### src/rtl/mem_arbiter.sv
// rtl/mem_arbiter.sv - fixed-priority core/loader arbiter for the unified memory port
module mem_arbiter #(
  parameter int ADDR_W     = 32,
  parameter int DATA_W     = 32,
  parameter int MEM_LAT    = 1,
  parameter int STARVE_LIM = 4
) (
  input  logic              clk,
  input  logic              rst,
  input  logic              c_req,
  input  logic              c_we,
  input  logic [ADDR_W-1:0] c_addr,
  input  logic [DATA_W-1:0] c_wdata,
  output logic              c_gnt,
  output logic              c_rvalid,
  output logic [DATA_W-1:0] c_rdata,
  input  logic              l_req,
  input  logic              l_we,
  input  logic [ADDR_W-1:0] l_addr,
  input  logic [DATA_W-1:0] l_wdata,
  output logic              l_gnt,
  output logic              l_rvalid,
  output logic [DATA_W-1:0] l_rdata,
  output logic              m_en,
  output logic              m_we,
  output logic [ADDR_W-1:0] m_addr,
  output logic [DATA_W-1:0] m_wdata,
  input  logic [DATA_W-1:0] m_rdata,
  output logic              core_stall
);

  localparam int CNT_W = $clog2(MEM_LAT + 1);
  localparam int STV_W = $clog2(STARVE_LIM + 1);

  typedef enum logic {IDLE, WAIT} state_t;

  state_t           state_q, state_d;
  logic [CNT_W-1:0] cnt_q, cnt_d;
  logic [STV_W-1:0] starve_q, starve_d;
  logic             pend_q, pend_d;
  logic             own_l_q, own_l_d;
  logic             can_grant, gnt_c, gnt_l, rsp_fire;

  always_ff @(posedge clk) begin
    if (rst) begin
      state_q  <= IDLE;
      cnt_q    <= '0;
      starve_q <= '0;
      pend_q   <= 1'b0;
      own_l_q  <= 1'b0;
    end else begin
      state_q  <= state_d;
      cnt_q    <= cnt_d;
      starve_q <= starve_d;
      pend_q   <= pend_d;
      own_l_q  <= own_l_d;
    end
  end

  always_comb begin
    state_d  = state_q;
    cnt_d    = cnt_q;
    starve_d = starve_q;
    pend_d   = pend_q;
    own_l_d  = own_l_q;
    gnt_c    = 1'b0;
    gnt_l    = 1'b0;
    m_en     = 1'b0;
    m_we     = 1'b0;
    m_addr   = '0;
    m_wdata  = '0;

    // With MEM_LAT==1 the response cycle is an IDLE cycle with a pending read.
    rsp_fire  = pend_q && ((state_q == IDLE) || (cnt_q == '0));
    can_grant = (state_q == IDLE) || (cnt_q == '0);

    if (rsp_fire)
      pend_d = 1'b0;
    if (state_q == WAIT) begin
      if (cnt_q == '0)
        state_d = IDLE;
      else
        cnt_d = cnt_q - CNT_W'(1);
    end

    if (can_grant && !rst) begin
      if (l_req && !(c_req && (starve_q == STV_W'(STARVE_LIM))))
        gnt_l = 1'b1;
      else if (c_req)
        gnt_c = 1'b1;
    end

    if (gnt_l) begin
      m_en    = 1'b1;
      m_we    = l_we;
      m_addr  = l_addr;
      m_wdata = l_wdata;
    end else if (gnt_c) begin
      m_en    = 1'b1;
      m_we    = c_we;
      m_addr  = c_addr;
      m_wdata = c_wdata;
    end

    // A read issued in the response cycle re-arms the pending flag.
    if (m_en && !m_we) begin
      pend_d  = 1'b1;
      own_l_d = gnt_l;
      cnt_d   = CNT_W'(MEM_LAT - 1);
      state_d = (MEM_LAT > 1) ? WAIT : IDLE;
    end

    if (gnt_c || !c_req)
      starve_d = '0;
    else if (gnt_l && (starve_q != STV_W'(STARVE_LIM)))
      starve_d = starve_q + STV_W'(1);
  end

  assign c_gnt      = gnt_c;
  assign l_gnt      = gnt_l;
  assign c_rvalid   = rsp_fire && !own_l_q && !rst;
  assign l_rvalid   = rsp_fire && own_l_q && !rst;
  assign c_rdata    = m_rdata;
  assign l_rdata    = m_rdata;
  assign core_stall = c_req && !gnt_c && !rst;

endmodule

### config.mk
export PLATFORM = ihp-sg13g2
export DESIGN_NAME = mem_arbiter
export DESIGN_NICKNAME = d
export VERILOG_FILES = /design/src/rtl/mem_arbiter.sv
export SDC_FILE = /design/constraint.sdc
export NUM_CORES = 1
export LEC_CHECK = 0
export ABC_AREA = 1
export BUFFER_PORTS_ARGS = -buffer_cell sg13g2_buf_2
export CORE_AREA = 18 18 113 116
export DETAILED_ROUTE_END_ITERATION = 16
export DIE_AREA = 0 0 131 134
export GPL_ROUTABILITY_DRIVEN = 0
export HOLD_SLACK_MARGIN = 0.08
export PLACE_DENSITY = 0.84
export SLEW_MARGIN = 5
export SYNTH_ARGS = -nofsm -noshare
export SYNTH_HDL_FRONTEND = slang
export SYNTH_SLANG_ARGS = --single-unit
### constraint.sdc
create_clock -name clk -period 1 [get_ports clk]
set_input_delay 0.15 -clock clk [delete_from_list [all_inputs] [get_ports clk]]
set_output_delay 0.15 -clock clk [all_outputs]
set_load 0.01 [all_outputs]
# Yosys cells after proc, flatten, opt, wreduce, memory -nomap -nowiden
# Index checks and enable logic that the tools add are counted.
# Widths: inputs -> output; s select.
# totals
n_memories	0
ramBits	0
rom_bits	0
inputBits	166
wordCells	52
ff_bits	7
latchBits	0
# classes
order_cmp	0
n_mul	0
bitwise_logic	2
div_mod_pow	0
n_addsub	2
n_eq_ne	2
n_reduce_logical	24
shift	0
muxes	17
# ops
cell	count
$mux 32	4
$mux 1	13
$logic_and 1x1->1	12
$logic_not 1->1	6
$reduce_or 2->1	2
$add 3x1->3 const B	1
$eq 3x3->1 const B	1
$ne 3x3->1 const B	1
$reduce_or 3->1	1
$logic_or 1x1->1	2
$not 1->1	2
$reduce_bool 2->1	1
$sub 1x1->1 const B	1

# Logic depth before layout (Yosys ltp)
# Gate-level depths: netlist of run 1.
# depth
depth_word	11
depth_mapped	8
depth_no_buf	8

# Worst setup path after synthesis of run 1
# Ideal clock, no wire load.
# synth_timing
path_kind	register -> output
start	register starve_q[0]
end	output port m_addr[10]
path_stages_with_launch	8
setup_slack_ns	0.073
arrival_ns	0.777
path_cell_list	dfrbpq_1 -> nor2_2 -> nand3_1 -> nand2_2 -> nand2_2 -> buf_4 -> buf_8 -> o21ai_1
# synth_between
elab_chain_cells	8
word_cells_on_any_way	10
cone_classes	eq/ne: 1; mux: 6; reduce/logical: 3
# synth_lines
element	line	source
start: declaration	39	logic [STV_W-1:0] starve_q, starve_d;
start signal: assignment	54	starve_q <= starve_d;
$eq 3x3->1 (*)	87	if (l_req && !(c_req && (starve_q == STV_W'(STARVE_LIM))))
$logic_and 1x1->1 (*)	87	
$logic_not 1->1 (*)	87	
$logic_and 1x1->1 (*)	87	
$mux 1	87	
$mux 1	86	if (can_grant && !rst) begin
$mux 32	98	end else if (gnt_c) begin
$mux 32 (*)	93	if (gnt_l) begin
end: declaration	26	output logic [ADDR_W-1:0] m_addr,
# Every way passes the cells marked *; elsewhere a longest branch is shown, timed or not.

# Final worst setup path of run 1
# layout_timing
start	register starve_q[1]
end	output port m_wdata[28]
# layout_between
elab_chain_cells	8
word_cells_on_any_way	10
cone_classes	eq/ne: 1; mux: 6; reduce/logical: 3
# layout_lines
element	line	source
$eq 3x3->1 (*)	87	
$logic_and 1x1->1 (*)	87	
$logic_not 1->1 (*)	87	
$logic_and 1x1->1 (*)	87	
$mux 1	87	
$mux 1	86	
$mux 32	98	
$mux 32 (*)	93	
end: declaration	27	output logic [DATA_W-1:0] m_wdata,
# Marked as above.

==> results.py, run 1 <==
metrics = {
    "run_status": {
        "run_status": "complete, but fails checks",
        "violations": "setup timing",
    },
    "synthesis": {
        "most_instantiated_flip_flop_cell_in_the_synthesis_netlist": "sg13g2_dfrbpq_1",
        "distinct_cells_synth": 17,
        "avgSynthCellArea_um2": 8.479,
        "ys.warnings.count": 1,
        "synthesis.instances": 309,
        "postSynthRegisterBits": 5,
        "syn-cell-area_um2": 2620,
        "yosysSeqAreaShare_pct": 9.349,
    },
    "timing": {
        "tightestPinTransition_ps": 159.3,
        "fmaxAchievable_mhz": 793.7,
        "hold_slack_ps": 255.6,
        "layout_worst_path_cycle_share_pct": 126.0,
        "grt_setup_unrepaired": "yes",
        "worst_clock_skew_ps": 0.7746,
        "layout_setup_ws_ps": -260.0,
        "period_needed_ps": 1260,
        "final-max-slew-violation-count": 0,
        "setup_viol": 72,
        "relSlewSlack_pct": 93.65,
        "finalHoldViolations": 0,
        "number_of_max_fanout_violations_in_the_final_report": 0,
    },
    "final_layout": {
        "area_of_the_multi_input_gates_um2": 1339,
        "antenna_cells": 0,
        "sequential_cell_area_um2": 246.8,
        "layout.nets": 656,
        "n_fill_cell": 528,
        "area_growth_syn_to_layout_pct": 84.35,
        "fraction_of_layout_cells_with_a_size_suffix_above_1_pct": 53.78,
    },
    "worst_setup_path": {
        "path_cells": "nor2_2 > nand3_1 > nand2_2 > nand2_2 > buf_8 > buf_8 > o21ai_1 > buf_2",
        "regToRegEndpoint": "starve_q[1]$_SDFFE_PP0P_",
        "crit_arrival_ps": 1110,
        "endpoint": "m_wdata[28]",
        "critical_path.endpoint_type": "primary output",
        "setup.worst_path.start_class": "flip-flop",
        "cp_data_required_time_ps": 850,
        "cp-startpoint": "starve_q[1]$_SDFFE_PP0P_",
        "worst_path_largest_cell_delay_ps": 180,
        "cpMaxStageDelayCell": "sg13g2_dfrbpq_2",
        "rr_startpoint": "starve_q[1]$_SDFFE_PP0P_",
        "r2r_cells": 12,
        "crit_path_max_fanout": 8,
        "cp_top_family": "buffers and inverters",
        "worst-path-stages": 8,
        "critPathKind": "flip-flop to primary output",
        "timing.reg2reg.setup_slack_ps": -120,
        "critPathBufInv": 3,
    },
    "place": {
        "post_dp_hpwl_mm": 9.933,
        "dpl_worst_slack_ps": -62.49,
        "portBuffers": 204,
    },
    "global_routing": {
        "grt_overflow": 0,
        "grt_pass1_vias": 2178,
        "number_of_antenna_violations_at_the_first_check_in_global_routing": 0,
        "pin_count_of_the_biggest_net_entering_global_routing": 9,
        "grt_util_all_layers_pct": 8.036,
        "grt_first_pass_wirelength_mm": 15.62,
    },
    "clocking": {
        "numCtsBuffers": 3,
        "sink_count_of_the_clock_tree": 5,
        "cts_max_path_buffers": 2,
        "clock-root-buffer": "sg13g2_buf_4",
        "clkSlewWorstSetupHoldPaths_ps": 30,
        "post_cts_hold_buffer_count": 0,
        "cts.htree.levels": 1,
        "cts_tree": "done",
        "clk-insertion-delay-late_ps": 160,
    },
    "floorplan": {
        "floorplan.tapcells": 0,
        "core_um2": 8936,
        "die_area_um2": 17550,
        "initial_utilization_pct": 29.32,
        "die-width_um": 131,
        "rows": 25,
        "design.portCount": 301,
        "die_y_um": 134,
    },
    "power": {
        "leakage_uw": 0.3032,
        "ir_worst_vdd_mv": 3.681,
        "pwr_density_cell_nw_per_um2": 226.4,
    },
    "routing": {
        "first_iteration_detailed_routing_drc_count": 145,
        "drt_wl_total_mm": 11.24,
        "vias_per_cell": 4.630,
        "drt_pass1_iterations": 4,
        "drtAntennaViolNets": 0,
        "vias": 2264,
        "drt-wirelength-per-cell_um": 22.99,
        "drc_errors": 0,
    },
    "min_path": {
        "holdCritPathClass": "primary input to flip-flop",
    },
    "run": {
        "drv_cap": 0,
    },
}
metrics by stage:
step	total power (uW)	setup TNS [ps]	area, um^2	utilization, %	cells
final	1093	-13530	4830	54.05	489
after CTS	1044	-13230	4534	50.74	487
after global placement	827.0	-315.4	4275	47.84	477
after detailed placement	842.1	-1363	4275	47.84	477
after global routing	1166	-21070	4830	54.05	489
after floorplan	569.9	0	2649	-	313
where the power goes:
part | switching, uW | internal [uW]
clock network | 51.8 | 112
registers | 2.59 | 279
logic | 274 | 373
repair_timing:
action | 4_1_cts | 5_1_grt
endpoints found under the hold margin | 0 | 0
gates resized for setup | 21 | 29
setup endpoints to repair | 70 | 73
setup buffers | 7 | 3
pin swaps | 4 | 11
layout make-up:
class	count	area share [%]
clock buffer	3	0.9016
tie	5	0.7513
timing repair buffer	250	56.91
inverter	74	8.490
sequential	5	5.109
clock inverter	1	0.1127
multi-input combinational	151	27.72
worst reg2reg max path, stage by stage, from the launching register on:
cell and delay [ps]:
sg13g2_dfrbpq_2 190, sg13g2_nor2_2 40, sg13g2_nand3_1 50, sg13g2_nand2_2 70, sg13g2_nor2_2 80, sg13g2_buf_2 100
sg13g2_buf_16 90, sg13g2_buf_8 70, sg13g2_inv_4 20, sg13g2_nor2_2 50, sg13g2_buf_1 80, sg13g2_inv_2 50
sg13g2_nor3_2 80
state kept, by name, indices dropped and copies added, names as in the netlist:
signal    flops
own_l_q       1
pend_q        1
starve_q      3
worst min path at each step:
stage | cells past startpoint | from | slack (ps) | endpoint
6_report | 3 | rst | 260 | own_l_q$_SDFFE_PP0P_
5_1_grt | 3 | rst | 260 | own_l_q$_SDFFE_PP0P_
4_1_cts | 3 | rst | 250 | own_l_q$_SDFFE_PP0P_
3_5_place_dp | 0 | m_rdata[19] | 300 | c_rdata[19]
3_3_place_gp | 0 | m_rdata[19] | 300 | c_rdata[19]
2_1_floorplan | 1 | rst | 200 | own_l_q$_SDFFE_PP0P_
per-layer routing:
layer   routed length, um  global-route usage, %  share of wire [%]  vias up
Metal5                  0                      0                  0        -
Metal4                297                 0.2756                2.6        0
Metal2               5882                  20.20                 52      982
Metal3               5062                  12.75                 45       63
Metal1                  -                      -                  -     1219
cell families (layout without fill, tap and decap cells):
| family | count (synthesis) | count (layout) | synth area share [%] |
|---|---|---|---|
| buffers and inverters | 152 | 328 | 42.11 |
| and+or+nand+nor | 84 | 84 | 24.86 |
| AOI/OAI and AO/OA | 66 | 66 | 22.85 |
| DFF | 5 | 5 | 9.349 |
| other | 1 | 5 | 0.2770 |
| xor gates and xnor gates | 1 | 1 | 0.5540 |
layout by cell type, fill, tap and decap left out, drive strengths merged:
master / Yosys / routed
inv: 74 / 75
a21oi: 2 / 2
nor3: 4 / 4
nand4: 1 / 1
nor2: 5 / 5
o21ai: 64 / 64
nand3: 4 / 4
xnor2: 1 / 1
and3: 1 / 1
dfrbpq: 5 / 5
tiehi: 1 / 5
nand2: 69 / 69
buf: 78 / 253
cell usage after synthesis, types with 3 or more instances:
cell / n / area share (%)
sg13g2_buf_8: 6 / 5.4
sg13g2_buf_4: 5 / 2.8
sg13g2_nand2_1: 67 / 19
sg13g2_nand3_1: 4 / 1.4
sg13g2_buf_1: 67 / 19
sg13g2_nor3_1: 4 / 1.4
sg13g2_nor2_2: 3 / 1.2
sg13g2_o21ai_1: 64 / 22
sg13g2_dfrbpq_1: 5 / 9.3
sg13g2_inv_1: 74 / 15
Power figures use the tool's default switching activity.
==> run 2, diff against run 1 <==
--- a/config.mk
+++ b/config.mk
@@ -5,11 +5,11 @@
 export SDC_FILE = /design/constraint.sdc
 export NUM_CORES = 1
 export LEC_CHECK = 0
-export ABC_AREA = 1
 export BUFFER_PORTS_ARGS = -buffer_cell sg13g2_buf_2
-export CORE_AREA = 18 18 113 116
+export CAP_MARGIN = 0
+export CORE_AREA = 18 18 112 115
 export DETAILED_ROUTE_END_ITERATION = 16
-export DIE_AREA = 0 0 131 134
+export DIE_AREA = 0 0 130 133
 export GPL_ROUTABILITY_DRIVEN = 0
 export HOLD_SLACK_MARGIN = 0.08
 export PLACE_DENSITY = 0.84
==> run 2 against run 1 <==
  * The run still ends with setup timing unresolved
  * Area after synthesis down 2.1%
  * Register-to-register slack better by 110 ps
  * Clock power increased by 5%
==> results.py, run 2 <==
metrics = {
    "run_status": {
        "run_status": "complete, but fails checks",
        "violations": "setup timing",
    },
    "timing": {
        "hold_slack_ps": 157.0,
        "layout_setup_ws_ps": -339.8,
        "tightestPinTransition_ps": 164.9,
        "number_of_max_fanout_violations_in_the_final_report": 0,
        "grt_setup_unrepaired": "yes",
        "layout_worst_path_cycle_share_pct": 134.0,
        "fmaxAchievable_mhz": 746.4,
        "final.setup.tns_ps": -19120,
        "period_needed_ps": 1340,
        "finalHoldViolations": 0,
        "final-max-slew-violation-count": 0,
        "setup_viol": 69,
        "worst_clock_skew_ps": 0.5253,
        "relSlewSlack_pct": 93.42,
    },
    "synthesis": {
        "synth_comb_area_leader": "buffers and inverters",
        "most_instantiated_flip_flop_cell_in_the_synthesis_netlist": "sg13g2_dfrbpq_1",
        "synthSimpleGateAreaFrac_pct": 24.40,
        "fraction_of_the_mapped_netlist_area_in_compound_gates_pct": 24.61,
        "synthesis.instances": 307,
        "post_synth_main_area_contributors": "sg13g2_o21ai_1 24%, sg13g2_buf_1 19%, sg13g2_nand2_1 19%",
        "avgSynthCellArea_um2": 8.357,
        "postSynthRegisterBits": 5,
        "synth_area_leader": "sg13g2_o21ai_1",
        "syn-cell-area_um2": 2566,
        "distinct_cells_synth": 18,
        "muxShareOfSynthArea_pct": 0,
        "synthXorXnorAreaFrac_pct": 1.132,
        "ys.warnings.count": 1,
        "yosysSeqAreaShare_pct": 9.547,
        "synth_top_area_share_pct": 23.69,
        "synth_commonest_cells": "68 x sg13g2_buf_1, 68 x sg13g2_inv_1, 67 x sg13g2_nand2_1, 67 x sg13g2_o21ai_1, 6 x sg13g2_buf_2",
    },
    "worst_setup_path": {
        "crit_path_max_fanout": 7,
        "cp_data_required_time_ps": 850,
        "setup.worst_path.start_class": "flip-flop",
        "critical_path.endpoint_type": "primary output",
        "critPathKind": "flip-flop to primary output",
        "crit_arrival_ps": 1190,
    },
    "floorplan": {
        "floorplan.tapcells": 0,
        "die_area_um2": 17290,
        "design.portCount": 301,
        "initial_utilization_pct": 29.01,
        "rows": 25,
        "die-width_um": 130,
        "core_um2": 8845,
        "die_y_um": 133,
    },
    "final_layout": {
        "antenna_cells": 0,
        "area_growth_syn_to_layout_pct": 75.46,
        "fin_area_um2": 4502,
        "registers.top_by_ff_count": "starve_q",
        "max_reg_flops": 3,
        "layout.nets": 657,
        "mostFrequentLayoutCell": "sg13g2_buf_2",
        "layout_common_cells": "214 x sg13g2_buf_2, 69 x sg13g2_inv_1, 67 x sg13g2_o21ai_1",
        "largest_registers": "starve_q (3), own_l_q (1), pend_q (1)",
        "fraction_of_layout_cells_with_a_size_suffix_above_1_pct": 49.39,
    },
    "routing": {
        "first_iteration_detailed_routing_drc_count": 125,
        "metal2Wirelength_mm": 5.676,
        "wl_metal3_mm": 5.322,
        "vias_per_cell": 4.716,
        "drtAntennaViolNets": 0,
        "dr_wl_metal4_um": 255,
        "drt-wirelength-per-cell_um": 22.97,
        "drt_pass1_iterations": 4,
        "vias": 2311,
        "drt_wl_total_mm": 11.25,
        "drc_errors": 0,
    },
    "clocking": {
        "cts.htree.levels": 1,
        "clk-insertion-delay-late_ps": 160,
        "post_cts_hold_buffer_count": 0,
        "numCtsBuffers": 3,
        "clock-root-buffer": "sg13g2_buf_4",
        "sink_count_of_the_clock_tree": 5,
        "cts_tree": "done",
        "clkSlewWorstSetupHoldPaths_ps": 30,
        "cts_max_path_buffers": 2,
    },
    "global_routing": {
        "grt_first_pass_wirelength_mm": 15.92,
        "grt_util_all_layers_pct": 8.317,
        "pin_count_of_the_biggest_net_entering_global_routing": 9,
        "number_of_antenna_violations_at_the_first_check_in_global_routing": 0,
        "grt_overflow": 0,
        "grt_pass1_vias": 2203,
    },
    "run": {
        "drv_cap": 0,
    },
    "power": {
        "ir_worst_vdd_mv": 1.499,
        "leakage_uw": 0.3067,
        "pwr_density_cell_nw_per_um2": 230.9,
    },
    "min_path": {
        "holdCritPathClass": "primary input to flip-flop",
    },
    "place": {
        "post_dp_hpwl_mm": 10.07,
        "portBuffers": 204,
        "detailed_place.area_um2": 4267,
    },
}
run 2: changes by cell type in the layout (fill, tap and decap cells not counted), sizes merged:
cell and delta:
nand2 -2, nand3b +1, and3 -1, nand4 -1, nand3 -4, nor2b +3
xor2 +1, inv -6, buf +4, o21ai +3, nand2b +5, nor3 -2
run 2: final timing paths:
kind,from,end,slack (ps),depth (start not counted)
min reg2reg,own_l_q$_SDFFE_PP0P_,own_l_q$_SDFFE_PP0P_,380,3
max,starve_q[1]$_SDFFE_PP0P_,m_addr[25],-340,8
min,c_we,pend_q$_SDFFE_PP0P_,160,2
max reg2reg,starve_q[1]$_SDFFE_PP0P_,pend_q$_SDFFE_PP0P_,-10,7
run 2: final cells by class:
type / count / area (um^2)
fillers: 557 / 4344
flip-flops and latches: 5 / 246.8
clock inverters: 1 / 5.443
inverters: 68 / 370.1
clock buffers: 3 / 43.55
repair buffers: 254 / 2506
multi-input cells: 154 / 1294
tie cells: 5 / 36.29
run 2: stage by stage:
| stage | worst slack [ps] | total power, uW | utilization (%) | instances |
|---|---|---|---|---|
| floorplan | 3.602 | 563.6 | - | 311 |
| global placement | -151.4 | 821.5 | 48.08 | 478 |
| detailed placement | -259.5 | 837.8 | 48.25 | 480 |
| CTS | -338.2 | 1032 | 50.24 | 489 |
| global route | -461.5 | 1105 | 50.89 | 490 |
| finish | -339.8 | 1040 | 50.89 | 490 |
run 2: power breakdown:
part / total, uW / internal [uW] / switching [uW]
Sequential: 281 / 279 / 1.92
Clock: 172 / 112 / 59.6
Combinational: 586 / 327 / 259
Total: 1040 / 719 / 320
run 2: timing repair:
action                     CTS  global route
setup endpoints to repair   69            72
pin swaps                    5             3
resized for setup           18             5
setup buffers                5             1
run 2: metal layers:
| metal | track usage (%) | vias up | part of all wire (%) |
|---|---|---|---|
| Metal5 | 0 | - | 0 |
| Metal4 | 0.3338 | 0 | 2.3 |
| Metal2 | 20.39 | 1024 | 50 |
| Metal1 | - | 1214 | - |
| Metal3 | 13.54 | 73 | 47 |
run 2: cell families (layout without fill, tap and decap cells):
kind of cell / Yosys count / in the layout
and+or+nand+nor: 83 / 83
other: 1 / 5
buffers and inverters: 147 / 326
xor gates and xnor gates: 2 / 2
DFF: 5 / 5
AOI/OAI and AO/OA: 69 / 69
run 2: critical path, stage by stage, from the launching register on:
cell and delay (ps):
sg13g2_dfrbpq_1 170, sg13g2_nand2b_1 80, sg13g2_o21ai_1 120, sg13g2_nand3b_1 140, sg13g2_buf_2 150, sg13g2_buf_1 90
sg13g2_buf_8 80, sg13g2_o21ai_1 90, sg13g2_buf_2 110
